==> config.mk <==
export PLATFORM = ihp-sg13g2
export DESIGN_NAME = aes_blk_scheduler_flat
export DESIGN_NICKNAME = d
export VERILOG_FILES = /design/src/rtl/aes_blk_scheduler_pkg.sv /design/src/rtl/aes_blk_scheduler_if.sv /design/src/rtl/aes_blk_scheduler.sv /design/src/flat_wrapper.sv
export SDC_FILE = /design/constraint.sdc
export NUM_CORES = 1
export LEC_CHECK = 0
export ABC_AREA = 1
export BUFFER_PORTS_ARGS = -buffer_cell sg13g2_buf_2
export CORE_ASPECT_RATIO = 0.8
export CORE_MARGIN = 22
export CORE_UTILIZATION = 44
export DETAILED_ROUTE_END_ITERATION = 16
export GPL_TIMING_DRIVEN = 0
export PLACE_DENSITY = 0.87
export SYNTH_ARGS = -nofsm -noshare
export SYNTH_HDL_FRONTEND = slang
export SYNTH_SLANG_ARGS = --single-unit
==> constraint.sdc <==
create_clock -name clk -period 1.4 [get_ports clk]
set_clock_uncertainty 0.15 [all_clocks]
set_input_delay 0.21 -clock clk [delete_from_list [all_inputs] [get_ports clk]]
set_output_delay 0.21 -clock clk [all_outputs]
set_load 0.01 [all_outputs]
==> src/rtl/aes_blk_scheduler_pkg.sv <==
// -----------------------------------------------------------------------------
// aes_blk_scheduler_pkg
// Shared definitions for the AES block scheduler: FSM state encoding and the
// bit positions of the command word fields.
// -----------------------------------------------------------------------------
package aes_blk_scheduler_pkg;

  localparam int CMD_WIDTH       = 32;
  localparam int CMD_DECRYPT_BIT = 0;  // 1 = run the core in decrypt mode
  localparam int CMD_KEY_BIT     = 1;  // 1 = block 0 of the input RAM is the key

  typedef enum logic [2:0] {
    IDLE      = 3'd0,
    READ      = 3'd1,
    LATCH     = 3'd2,
    ISSUE     = 3'd3,
    WAIT_CORE = 3'd4,
    WRITE     = 3'd5,
    FINISH    = 3'd6
  } state_t;

endpackage

==> src/rtl/aes_blk_scheduler_if.sv <==
// -----------------------------------------------------------------------------
// aes_blk_scheduler_if
// Groups the three buses the scheduler talks to:
//   input RAM read port  : in_r_e, in_addr -> RAM ; in_data <- RAM (1-cycle latency)
//   AES core             : core_start, core_decrypt, core_key_load, core_data_o -> core
//                          core_done, core_data_i <- core
//   output RAM write port: out_w_e, out_addr, out_data -> RAM
// master = scheduler side, slave = RAM/core side.
// -----------------------------------------------------------------------------
interface aes_blk_scheduler_if #(
  parameter int ADDR_WIDTH = 9,
  parameter int DATA_WIDTH = 128
) ();

  logic                  in_r_e;
  logic [ADDR_WIDTH-1:0] in_addr;
  logic [DATA_WIDTH-1:0] in_data;

  logic                  core_start;
  logic                  core_decrypt;
  logic                  core_key_load;
  logic [DATA_WIDTH-1:0] core_data_o;
  logic                  core_done;
  logic [DATA_WIDTH-1:0] core_data_i;

  logic                  out_w_e;
  logic [ADDR_WIDTH-1:0] out_addr;
  logic [DATA_WIDTH-1:0] out_data;

  modport master (
    output in_r_e, in_addr,
    input  in_data,
    output core_start, core_decrypt, core_key_load, core_data_o,
    input  core_done, core_data_i,
    output out_w_e, out_addr, out_data
  );

  modport slave (
    input  in_r_e, in_addr,
    output in_data,
    input  core_start, core_decrypt, core_key_load, core_data_o,
    output core_done, core_data_i,
    input  out_w_e, out_addr, out_data
  );

endinterface

==> src/rtl/aes_blk_scheduler.sv <==
// -----------------------------------------------------------------------------
// aes_blk_scheduler
// Streams blk_cnt 128-bit blocks from an input RAM through an AES core and
// writes the results to an output RAM. When cmd[CMD_KEY_BIT] is set, block 0
// is handed to the core as a key load and produces no output write, so data
// results land at out_addr = idx - 1.
//
// Ports:
//   clk      : rising-edge clock
//   aresetn  : asynchronous active-low reset
//   en       : one-cycle start strobe, honoured only in IDLE
//   cmd      : command word (bit0 decrypt, bit1 first block is key)
//   blk_cnt  : number of blocks in the input RAM, key block included
//   busy     : high from the cycle after an accepted en until done
//   done     : one-cycle completion strobe
//   bus      : RAM read port, AES core and RAM write port (master side)
//
// Timing: every bus output is registered on entry to the state that owns it,
// so in_r_e is visible during READ, core_start during ISSUE and out_w_e during
// WRITE. done/busy are updated by the FINISH state itself, which makes an
// empty job produce done two cycles after en.
// -----------------------------------------------------------------------------
module aes_blk_scheduler
  import aes_blk_scheduler_pkg::*;
#(
  parameter int ADDR_WIDTH = 9,
  parameter int DATA_WIDTH = 128
) (
  input  logic                  clk,
  input  logic                  aresetn,
  input  logic                  en,
  input  logic [CMD_WIDTH-1:0]  cmd,
  input  logic [ADDR_WIDTH-1:0] blk_cnt,
  output logic                  busy,
  output logic                  done,
  aes_blk_scheduler_if.master   bus
);

  state_t                state;
  logic                  rst_seen;     // one clean edge seen since reset release
  logic                  cmd_decrypt_r;
  logic                  cmd_key_r;
  logic [ADDR_WIDTH-1:0] blk_cnt_r;
  logic [ADDR_WIDTH-1:0] idx;
  logic [DATA_WIDTH-1:0] blk_reg;
  logic [DATA_WIDTH-1:0] res_reg;

  logic key_blk;
  logic last_blk;
  logic advance;
  logic unused_cmd_bits;

  assign key_blk  = cmd_key_r && (idx == '0);
  // blk_cnt_r is never 0 outside IDLE/FINISH, so the subtraction cannot wrap
  // in any state where last_blk is used.
  assign last_blk = (idx == blk_cnt_r - ADDR_WIDTH'(1));
  // Move to the next block after a write, or straight after a key load.
  assign advance  = (state == WRITE) ||
                    ((state == WAIT_CORE) && bus.core_done && key_blk);

  assign unused_cmd_bits = ^cmd[CMD_WIDTH-1:2];

  assign bus.core_data_o = blk_reg;
  assign bus.out_data    = res_reg;

  // NOTE: sequential state uses non-blocking assignments only, so every
  // register samples the pre-edge values regardless of statement order; the
  // later 'advance' assignments deliberately override the case body.
  always_ff @(posedge clk or negedge aresetn) begin
    if (!aresetn) begin
      state             <= IDLE;
      rst_seen          <= 1'b0;
      cmd_decrypt_r     <= 1'b0;
      cmd_key_r         <= 1'b0;
      blk_cnt_r         <= '0;
      idx               <= '0;
      blk_reg           <= '0;
      res_reg           <= '0;
      busy              <= 1'b0;
      done              <= 1'b0;
      bus.in_r_e        <= 1'b0;
      bus.in_addr       <= '0;
      bus.core_start    <= 1'b0;
      bus.core_decrypt  <= 1'b0;
      bus.core_key_load <= 1'b0;
      bus.out_w_e       <= 1'b0;
      bus.out_addr      <= '0;
    end else begin
      rst_seen <= 1'b1;

      // Strobes default low and are raised only for their single cycle.
      bus.in_r_e        <= 1'b0;
      bus.core_start    <= 1'b0;
      bus.core_decrypt  <= 1'b0;
      bus.core_key_load <= 1'b0;
      bus.out_w_e       <= 1'b0;
      done              <= 1'b0;

      case (state)
        IDLE: begin
          if (en && rst_seen) begin
            cmd_decrypt_r <= cmd[CMD_DECRYPT_BIT];
            cmd_key_r     <= cmd[CMD_KEY_BIT];
            blk_cnt_r     <= blk_cnt;
            idx           <= '0;
            busy          <= 1'b1;
            if (blk_cnt == '0) begin
              state <= FINISH;
            end else begin
              state       <= READ;
              bus.in_r_e  <= 1'b1;
              bus.in_addr <= '0;
            end
          end
        end

        READ: state <= LATCH;

        LATCH: begin
          blk_reg           <= bus.in_data;
          state             <= ISSUE;
          bus.core_start    <= 1'b1;
          bus.core_decrypt  <= cmd_decrypt_r;
          bus.core_key_load <= key_blk;
        end

        ISSUE: state <= WAIT_CORE;

        WAIT_CORE: begin
          if (bus.core_done) begin
            res_reg <= bus.core_data_i;
            if (!key_blk) begin
              state        <= WRITE;
              bus.out_w_e  <= 1'b1;
              bus.out_addr <= idx - ADDR_WIDTH'(cmd_key_r);
            end
          end
        end

        WRITE: state <= WRITE;  // replaced by the advance step below

        FINISH: begin
          done  <= 1'b1;
          busy  <= 1'b0;
          state <= IDLE;
        end

        default: state <= IDLE;
      endcase

      if (advance) begin
        if (last_blk) begin
          state <= FINISH;
        end else begin
          idx         <= idx + ADDR_WIDTH'(1);
          state       <= READ;
          bus.in_r_e  <= 1'b1;
          bus.in_addr <= idx + ADDR_WIDTH'(1);
        end
      end
    end
  end

endmodule

==> src/flat_wrapper.sv <==
// flat-port wrapper written by rule: the top's interface ports become plain ports
module aes_blk_scheduler_flat import aes_blk_scheduler_pkg::*;
#(
  parameter int ADDR_WIDTH = 9,
  parameter int DATA_WIDTH = 128
)
  (clk, aresetn, en, cmd, blk_cnt, busy, done, bus_in_r_e, bus_in_addr, bus_in_data, bus_core_start, bus_core_decrypt, bus_core_key_load, bus_core_data_o, bus_core_done, bus_core_data_i, bus_out_w_e, bus_out_addr, bus_out_data);
  aes_blk_scheduler_if #(.ADDR_WIDTH(ADDR_WIDTH), .DATA_WIDTH(DATA_WIDTH)) bus_i ();
  input  logic clk;
  input  logic aresetn;
  input  logic en;
  input  logic [CMD_WIDTH-1:0] cmd;
  input  logic [ADDR_WIDTH-1:0] blk_cnt;
  output logic busy;
  output logic done;
  output wire logic [$bits(bus_i.in_r_e)-1:0] bus_in_r_e;
  output wire logic [$bits(bus_i.in_addr)-1:0] bus_in_addr;
  input wire logic [$bits(bus_i.in_data)-1:0] bus_in_data;
  output wire logic [$bits(bus_i.core_start)-1:0] bus_core_start;
  output wire logic [$bits(bus_i.core_decrypt)-1:0] bus_core_decrypt;
  output wire logic [$bits(bus_i.core_key_load)-1:0] bus_core_key_load;
  output wire logic [$bits(bus_i.core_data_o)-1:0] bus_core_data_o;
  input wire logic [$bits(bus_i.core_done)-1:0] bus_core_done;
  input wire logic [$bits(bus_i.core_data_i)-1:0] bus_core_data_i;
  output wire logic [$bits(bus_i.out_w_e)-1:0] bus_out_w_e;
  output wire logic [$bits(bus_i.out_addr)-1:0] bus_out_addr;
  output wire logic [$bits(bus_i.out_data)-1:0] bus_out_data;
  assign bus_in_r_e = bus_i.in_r_e;
  assign bus_in_addr = bus_i.in_addr;
  assign bus_i.in_data = bus_in_data;
  assign bus_core_start = bus_i.core_start;
  assign bus_core_decrypt = bus_i.core_decrypt;
  assign bus_core_key_load = bus_i.core_key_load;
  assign bus_core_data_o = bus_i.core_data_o;
  assign bus_i.core_done = bus_core_done;
  assign bus_i.core_data_i = bus_core_data_i;
  assign bus_out_w_e = bus_i.out_w_e;
  assign bus_out_addr = bus_i.out_addr;
  assign bus_out_data = bus_i.out_data;
  aes_blk_scheduler #(.ADDR_WIDTH(ADDR_WIDTH), .DATA_WIDTH(DATA_WIDTH)) u_core (.clk(clk), .aresetn(aresetn), .en(en), .cmd(cmd), .blk_cnt(blk_cnt), .busy(busy), .done(done), .bus(bus_i));
endmodule
==> impl_metrics.ini, run 1 <==
[worst_setup_path]
slowest_delay_ps = 200
crit_buf_inv = 11
crit_type = flop to flop
crit_path_top_delay_cell = dfrbpq_2
ff2ff_setup_slack_ps = -350
cp.arrival_ps = 1780
crit_chain = nor2_2 > nand2_2 > nor2_2 > buf_1 > buf_1 > buf_1 > buf_1 > buf_1 > buf_1 > buf_1 > buf_1 > buf_1 > buf_1 > buf_1 > xnor2_1 > o21ai_1
path_delay_family = buffers and inverters
end_kind = flop
critPathLaunchType = flop
crit_fanout = 5
worstPathRequired_ps = 1420
cp_common_cell = buf_1

[run_status]
outcome = complete, but fails checks
failed_checks = negative setup slack

[global_routing]
track_usage = 0.136
grt_antenna_before_repair = 0
metal3_usage = 0.183
grt_pass1_vias = 11400
grt.overflow.total = 0
busiest_layer = Metal2
grt_pass1_wl_mm = 109
grt_max_degree = 9
use_metal2 = 0.375
grt_use_metal4 = 0.00655

[logic_synthesis]
synth_comb_area_leader = multiplexers
synth_xor_area_frac = 0.0137
synth_top_cell_by_area = dfrbpq_1
synthSimpleGateAreaFrac = 0.0544
ys_seq_area_frac = 0.672
synth.most_common_cell = dfrbpq_1
yosys-top-cells-count = dfrbpq_1, mux2_1, nand2_1, nand3_1, buf_1
syn_inst = 829
synth_area_leaders = dfrbpq_1, mux2_1, nand2_1
yosys_warnings = 1
synth-seq-cells = 305
synth-main-ff-cell = dfrbpq_1
yosysUniqueCellTypes = 28
syn_area_per_cell_um2 = 26.8
synthMuxAreaShare = 0.212
synth_top_area_frac = 0.672
syn_nets = 1130
synth_compound_area_frac = 0.0120
syn_area_um2 = 22200

[route]
drc = 0
totalWireLength_mm = 85.3
wl_metal2_mm = 48.0
detail-route-antenna-nets = 0
routedWlPerCell_um = 45.6
wl_metal4_mm = 5.50
viasPerCell = 6.38
vias = 11900
drtIter0Drc = 1151
route.metal3.wl_mm = 31.7
first_pass_iters = 5

[place]
dp_hpwl_mm = 50.4
numPortBuffers = 551
postPlaceCellArea_um2 = 27900
gp_congestion = 0.638
place_worst_setup_slack_ps = -688

[floorplan]
dieArea_um2 = 72300
die_x_um = 295
tap_cells = 0
core_area_um2 = 49300
ios = 582
start_util = 0.450
dieHeight_um = 245
rows = 52

[clocking]
ctsRootBufferMaster = buf_8
numCtsBuffers = 48
htreeDepth = 3
clock_sinks = 305
clk_pin_slew_worst_paths_ps = 30
cts.path.max_buffers = 3
clk_latency_ps = 310
cts_tree = done

[final_layout]
area_growth_pct = 67.4
layout-drive-gt1-share = 0.411
finalCoreUtilization = 0.754
layout.nets = 2172
diodes = 0
design_area_um2 = 37200

[sta]
maxSlewHeadroom = 0.879
slew_viol_final = 0
setup_ws_ps = -354
tightest_slew_ps = 304
rsz0062_at_grt = true
drv_fanout = 0
hold_viol_final = 0
min_period_ps = 1750
setup_viol = 157
finalCritPeriodShare = 1.25
fmax_mhz = 570

[flow_run]
maxCapViolCount = 0

[power]
power_density_nw_per_um2 = 1060
leakage_nw = 1250
worst_ir_drop_vdd_uv = 9160

[worst_hold_path]
holdCritPathClass = input pin to flop
==> kinds of logic after synthesis <==
group	after synthesis
DFF	305
muxes	260
and+or+nand+nor	142
buffers and inverters	72
AOI/OAI and AO/OA	28
xor gates and xnor gates	21
other	1
==> cells in the final DEF, fill, tap and decap left out, drive strengths merged <==
master	synthesis	layout
nor3	5	5
inv	25	26
nor4	1	1
xnor2	18	18
o21ai	18	18
a22oi	1	1
a21o	3	3
mux2	260	260
dfrbpq	305	305
and2	1	1
nor2	24	24
nor2b	4	4
dlygate4sd3	0	267
nand3b	1	1
nand2	68	68
nand2b	1	1
xor2	3	3
nand3	36	36
a21oi	6	6
buf	47	822
nand4	1	1
tiehi	1	1
==> registers in the layout, indices dropped and copies added (netlist names) <==
name and count:
u_core.blk_cnt_r 9, u_core.bus.core_data_o 128, u_core.bus.core_decrypt 1, u_core.bus.core_key_load 1
u_core.bus.core_start 1, u_core.bus.in_addr 9, u_core.bus.in_r_e 1, u_core.bus.out_addr 9
u_core.bus.out_data 128, u_core.bus.out_w_e 1, u_core.busy 1, u_core.cmd_decrypt_r 1
u_core.cmd_key_r 1, u_core.done 1, u_core.idx 9, u_core.rst_seen 1
u_core.state 3
==> where the power goes <==
part | internal [W] | switching (W) | total, W
registers | 0.0174 | 0.00193 | 0.0193
clock network | 0.00472 | 0.00277 | 0.00749
logic | 0.00696 | 0.00567 | 0.0126
total | 0.0291 | 0.0104 | 0.0395
==> worst register-to-register path, stage delays in order, from the launching register on <==
cell and delay (ps):
dfrbpq_2 200, nor2_2 90, nand2_2 70, nor2_2 80, buf_1 90, buf_1 80
buf_1 80, buf_1 80, buf_1 90, buf_1 80, buf_1 70, buf_1 70
buf_1 80, buf_1 80, buf_1 80, xnor2_1 80, o21ai_1 90
==> routing by layer <==
metal / vias up / part of all wire
Metal5: - / 0.0011
Metal4: 10 / 0.064
Metal3: 665 / 0.37
Metal2: 6054 / 0.56
Metal1: 5206 / -
==> through the flow <==
step	hold slack [ps]	setup TNS, ps	cells	total power [W]
floorplan	106	-1100	829	0.0234
global placement	131	-876890	1380	0.0281
detailed placement	133	-138930	1473	0.0285
CTS	24.7	-6680	1831	0.0371
global route	111	-31040	1872	0.0405
finish	109	-21270	1872	0.0395
==> what timing repair did <==
item,in CTS,in global routing
hold buffers,267,0
pin swaps,28,23
endpoints found under the setup margin,324,257
setup buffers,44,50
endpoints found under the hold margin,267,0
resized for setup,172,117
==> area by class of cell <==
type                    count  area (um2)
flip-flops and latches    305       15000
repair buffers            994       12200
fillers                  1573       12100
multi-input cells         451        6580
clock buffers              50        2070
plain buffers              45        1280
inverters                  25         151
tie cells                   1        7.26
clock inverters             1        5.44
==> worst paths after layout <==
check,start,end,depth (start not counted)
max,u_core.idx[0],u_core.bus.out_addr[3],16
max in group asynchronous,aresetn,u_core.bus.core_data_o[10],7
min reg2reg,u_core.bus.out_addr[1],u_core.bus.out_addr[1],2
min in group asynchronous,aresetn,u_core.done,2
max reg2reg,u_core.idx[0],u_core.bus.out_addr[3],16
min,bus_core_done,u_core.state[1],4
(Power assumes the default switching activity.)
==> inputs of run 2 (changes only) <==
--- a/config.mk
+++ b/config.mk
@@ -7,9 +7,11 @@
 export LEC_CHECK = 0
 export ABC_AREA = 1
 export BUFFER_PORTS_ARGS = -buffer_cell sg13g2_buf_2
+export CELL_PAD_IN_SITES_DETAIL_PLACEMENT = 1
+export CELL_PAD_IN_SITES_GLOBAL_PLACEMENT = 2
 export CORE_ASPECT_RATIO = 0.8
 export CORE_MARGIN = 22
-export CORE_UTILIZATION = 44
+export CORE_UTILIZATION = 30
 export DETAILED_ROUTE_END_ITERATION = 16
 export GPL_TIMING_DRIVEN = 0
 export PLACE_DENSITY = 0.87
==> run 2 against run 1 <==
The flow still finishes with violations (negative setup slack). Critical path depth down 4. Final cell count decreased by 1.2%. Power fell by 0.44%. Global-route usage fell by 3.1 points. Fmax grew 7.9%. Combinational power down 4%. Non-clock buffer count down 23.
==> impl_metrics.ini, run 2 (synthesis results as in run 1) <==
[final_layout]
fin_cells = 1849
layout-drive-gt1-share = 0.412
area_growth_pct = 65.3
layout.nets = 2149
diodes = 0
mostFrequentLayoutCell = buf_2
final_cell_mix = buf_2, dfrbpq_1, dlygate4sd3_1
design_area_um2 = 36700

[run_status]
failed_checks = negative setup slack
outcome = complete, but fails checks

[sta]
maxSlewHeadroom = 0.886
finalCritPeriodShare = 1.16
hold_viol_final = 0
drv_fanout = 0
rsz0062_at_grt = true
fmax_mhz = 615
tightest_slew_ps = 285
setup_viol = 42
slew_viol_final = 0
setup_ws_ps = -225
min_period_ps = 1630

[clocking]
clock_sinks = 305
numCtsBuffers = 48
htreeDepth = 3
cts.path.max_buffers = 3
clk_latency_ps = 270
ctsRootBufferMaster = buf_16
clk_pin_slew_worst_paths_ps = 30
cts_tree = done

[floorplan]
die_x_um = 348
ios = 582
start_util = 0.302
core_area_um2 = 73500
dieHeight_um = 287
rows = 64
tap_cells = 0
dieArea_um2 = 100000

[global_routing]
track_usage = 0.105
grt_antenna_before_repair = 0
grt.overflow.total = 0
grt_pass1_vias = 11800
grt_pass1_wl_mm = 114
grt_max_degree = 9

[route]
routedWlPerCell_um = 45.7
vias = 11100
detail-route-antenna-nets = 0
first_pass_iters = 4
drtIter0Drc = 848
drc = 0
totalWireLength_mm = 84.6
viasPerCell = 5.99

[worst_setup_path]
ff2ff_setup_slack_ps = -230
crit_fanout = 3
crit_type = flop to flop
cp.arrival_ps = 1620
critPathLaunchType = flop
end_kind = flop
worstPathRequired_ps = 1390

[power]
worst_ir_drop_vdd_uv = 9700
power_frac_seq = 0.488
switchingPower_w = 0.00999
combPwrFrac = 0.307
p_int_w = 0.0293
leakage_nw = 2530
swShare = 0.254
power_frac_clock = 0.205
power_density_nw_per_um2 = 1070

[worst_hold_path]
holdCritPathClass = input pin to flop

[flow_run]
maxCapViolCount = 0

[place]
dp_hpwl_mm = 55.0
gp_congestion = 0.633
numPortBuffers = 551
postPlaceCellArea_um2 = 27900
dp_cells = 1469
-- run 2: changes by cell type in the layout (fill, tap and decap cells not counted), moves of 2 or more --
cell    delta
buf_1     -16
nor2_1     +2
buf_8     -15
buf_2     +10
nor2_2     -2
buf_16     -2
-- run 2: worst max-delay path, stage by stage, from the launching register on --
cell      delay, ps
dfrbpq_2        200
buf_1            90
nand2_1          90
inv_1            70
nand2_1         100
nor2_2          110
nand2_2          80
nor2_1          120
nand2_1         120
nor2_1           90
xor2_1          120
nand3_1         120
nand2_1          50
-- run 2: layout make-up --
cell class                      instances  area (um2)
Fill cell                            4427       36800
Sequential cell                       305       15000
Timing Repair Buffer                  972       11700
Multi-Input combinational cell        451        6580
Clock buffer                           50        2270
Buffer                                 44        1100
Inverter                               25         151
Tie cell                                1        7.26
Clock inverter                          1        5.44
-- run 2: path summary, 6_finish.rpt --
path	depth (start not counted)	to	start
max	12	u_core.bus.in_addr[8]	u_core.idx[1]
min	4	u_core.state[2]	en
max reg2reg	12	u_core.bus.in_addr[8]	u_core.idx[1]
min reg2reg	1	u_core.bus.core_decrypt	u_core.cmd_decrypt_r
max in group asynchronous	5	u_core.bus.core_data_o[29]	aresetn
min in group asynchronous	2	u_core.bus.out_data[79]	aresetn
-- run 2: routing by layer --
layer | wire (um) | share of wire | GRT usage | vias to the layer above
Metal4 | 2330 | 0.028 | 0.00198 | 2
Metal1 | - | - | - | 5163
Metal3 | 32400 | 0.38 | 0.145 | 281
Metal2 | 49800 | 0.59 | 0.290 | 5630
Metal5 | 1 | 0.000012 | 0 | -
-- run 2: power groups by stage --
stage | clock network [W] | logic, W | registers [W]
after CTS | 0.00800 | 0.0112 | 0.0188
after global placement | 0 | 0.00941 | 0.0189
final | 0.00806 | 0.0121 | 0.0192
after floorplan | 0 | 0.00405 | 0.0194
after global routing | 0.00842 | 0.0128 | 0.0194
after detailed placement | 0 | 0.00967 | 0.0189
-- run 2: what timing repair did --
item | in CTS | in global routing
hold buffers | 267 | 0
setup buffers | 81 | 15
endpoints found under the setup margin | 317 | 301
cloned | 0 | 0
resized for setup | 190 | 75
endpoints found under the hold margin | 267 | 0
pin swaps | 34 | 27
-- run 2: per-stage QoR --
| step | worst slack, ps | power [W] | TNS (ps) | hold WS (ps) | utilization |
|---|---|---|---|---|---|
| final | -225 | 0.0393 | -5300 | 94.2 | 0.500 |
| after detailed placement | -594 | 0.0286 | -137350 | 121 | 0.379 |
| after floorplan | -68.3 | 0.0234 | -1100 | 106 | - |
| after global placement | -3030 | 0.0283 | -946900 | 118 | 0.370 |
| after global routing | -391 | 0.0406 | -13740 | 72.9 | 0.500 |
| after CTS | -220 | 0.0380 | -5200 | 55.6 | 0.492 |
==> inputs of run 3 (changes only) <==
--- a/config.mk
+++ b/config.mk
@@ -15,6 +15,8 @@
 export DETAILED_ROUTE_END_ITERATION = 16
 export GPL_TIMING_DRIVEN = 0
 export PLACE_DENSITY = 0.87
+export RECOVER_POWER = 25
 export SYNTH_ARGS = -nofsm -noshare
 export SYNTH_HDL_FRONTEND = slang
 export SYNTH_SLANG_ARGS = --single-unit
+export TNS_END_PERCENT = 20
==> run 3 against run 2 <==
The run still ends with negative setup slack unresolved. Power decreased by 2.9%. First-iteration DRC count is 24% lower. Global-route usage down 0.28 points. Flip-flop and latch count is the same. Critical path depth rose by 4. Non-clock buffer count decreased by 10. Sequential power hardly changed. Core utilization fell by 1.7 points. Wire length down 4.0%. Worst hold slack worse by 15 ps. Combinational power shrank 8%. Clock power barely moved. Critical endpoint is now u_core.idx[1]. Largest power group unchanged.
==> impl_metrics.ini, run 3 (synthesis results as in run 1) <==
[flow_run]
maxCapViolCount = 0

[global_routing]
track_usage = 0.102
metal3_usage = 0.143
grt_antenna_before_repair = 0
grt_use_metal4 = 0.00449
grt_pass1_vias = 11600
grt_max_degree = 9
busiest_layer = Metal2
use_metal2 = 0.278
grt_pass1_wl_mm = 112
grt.overflow.total = 0

[place]
gp_congestion = 0.624
numPortBuffers = 551
dp_hpwl_mm = 54.7
place_worst_setup_slack_ps = -572

[route]
routedWlPerCell_um = 44.1
first_pass_iters = 5
drc = 0
totalWireLength_mm = 81.1
viasPerCell = 5.89
detail-route-antenna-nets = 0
vias = 10800
drtIter0Drc = 643

[floorplan]
dieArea_um2 = 100000
tap_cells = 0
core_area_um2 = 73500
die_x_um = 348
rows = 64
dieHeight_um = 287
start_util = 0.302
ios = 582

[worst_setup_path]
cp.arrival_ps = 1610
crit_chain = nor2_2 > nand2_2 > nor2_2 > buf_2 > nand2_2 > nor2_2 > nand2_2 > nor2_2 > nand2_2 > nor2_2 > nand2_2 > nand2_2 > buf_8 > buf_8 > nand3_1 > nand2_1
reg2reg_depth = 16
crit_fanout = 8
path_delay_family = simple AND/OR/NAND/NOR gates
cp_common_cell = nand2_2
critPathLaunchType = flop
end_kind = flop
slowest_delay_ps = 190
cp_num_cells = 16
crit_type = flop to flop
crit_buf_inv = 3
crit_path_top_delay_cell = dfrbpq_2
worstPathRequired_ps = 1390

[final_layout]
fillCellCount = 4603
multi_input_area_um2 = 6580
diodes = 0
layout-drive-gt1-share = 0.322
area_growth_pct = 59.6
layout.nets = 2139
regArea_um2 = 15000
final_cell_mix = buf_2, dfrbpq_1, dlygate4sd3_1
finalCoreUtilization = 0.483
mostFrequentLayoutCell = buf_2

[power]
worst_ir_drop_vdd_uv = 19500
power_density_nw_per_um2 = 1080
leakage_nw = 2550
power_w = 0.0381

[clocking]
clk_latency_ps = 270
clk_pin_slew_worst_paths_ps = 20
ctsRootBufferMaster = buf_16
htreeDepth = 3
clock_sinks = 305
cts_tree = done
cts.path.max_buffers = 3
numCtsBuffers = 48

[run_status]
outcome = complete, but fails checks
failed_checks = negative setup slack

[sta]
tightest_slew_ps = 274
fmax_mhz = 620
drv_fanout = 0
maxSlewHeadroom = 0.891
hold_viol_final = 0
finalCritPeriodShare = 1.15
rsz0062_at_grt = true
setup_viol = 41
slew_viol_final = 0
setup_ws_ps = -213
min_period_ps = 1610
holdWs_ps = 79.6

[worst_hold_path]
holdCritPathClass = input pin to flop
min_path_cells = 4
## run 3: cell count changes in the layout (fill, tap and decap cells not counted), sizes merged
cell  previous run  this run
buf            799       789
## run 3: report_power, final
| group | switching (W) | internal [W] |
|---|---|---|
| combinational | 0.00519 | 0.00586 |
| clock | 0.00283 | 0.00520 |
| sequential | 0.00163 | 0.0174 |
| total | 0.00966 | 0.0285 |
## run 3: path summary, 6_finish.rpt
path                                 startpoint                 endpoint  slack [ps]
max in group asynchronous               aresetn  u_core.bus.out_data[94]         -20
max                               u_core.idx[0]            u_core.idx[1]        -210
max reg2reg                       u_core.idx[0]            u_core.idx[1]        -210
min reg2reg                u_core.cmd_decrypt_r  u_core.bus.core_decrypt         120
min                                          en          u_core.state[2]          80
min in group asynchronous               aresetn  u_core.bus.out_data[85]         230
## run 3: final cells by class
| type | count | share of cell area |
|---|---|---|
| Inverter | 25 | 0.00425 |
| Buffer | 45 | 0.0195 |
| Sequential cell | 305 | 0.422 |
| Timing Repair Buffer | 961 | 0.305 |
| Multi-Input combinational cell | 451 | 0.186 |
| Tie cell | 1 | 0.000205 |
| Clock buffer | 50 | 0.0639 |
| Clock inverter | 1 | 0.000153 |
## run 3: worst register-to-register path, delay by kind of cell (launching register included)
kind                   cells  stage delay (ps)
DFF                        1              190
buffers and inverters      3              250
and+or+nand+nor           13              900
## run 3: layer usage
| layer | routed length, um | up-vias | part of all wire |
|---|---|---|---|
| Metal5 | 34 | - | 0.00042 |
| Metal4 | 2300 | 4 | 0.028 |
| Metal3 | 31100 | 258 | 0.38 |
| Metal2 | 47700 | 5440 | 0.59 |
| Metal1 | - | 5136 | - |
## run 3: through the flow
step	cells	setup TNS, ps	cell area (um2)
after global placement	1380	-938710	27200
after floorplan	829	-1090	22200
final	1839	-5580	35500
after global routing	1839	-12160	35500
after detailed placement	1470	-127510	27900
after CTS	1823	-5520	35400
## run 3: what timing repair did
| item | CTS | global route |
|---|---|---|
| gates resized for setup | 138 | 48 |
| endpoints found under the setup margin | 296 | 243 |
| hold endpoints to repair | 267 | 0 |
| pin swaps | 27 | 25 |
| hold buffers | 267 | 0 |
| setup buffers | 37 | 24 |
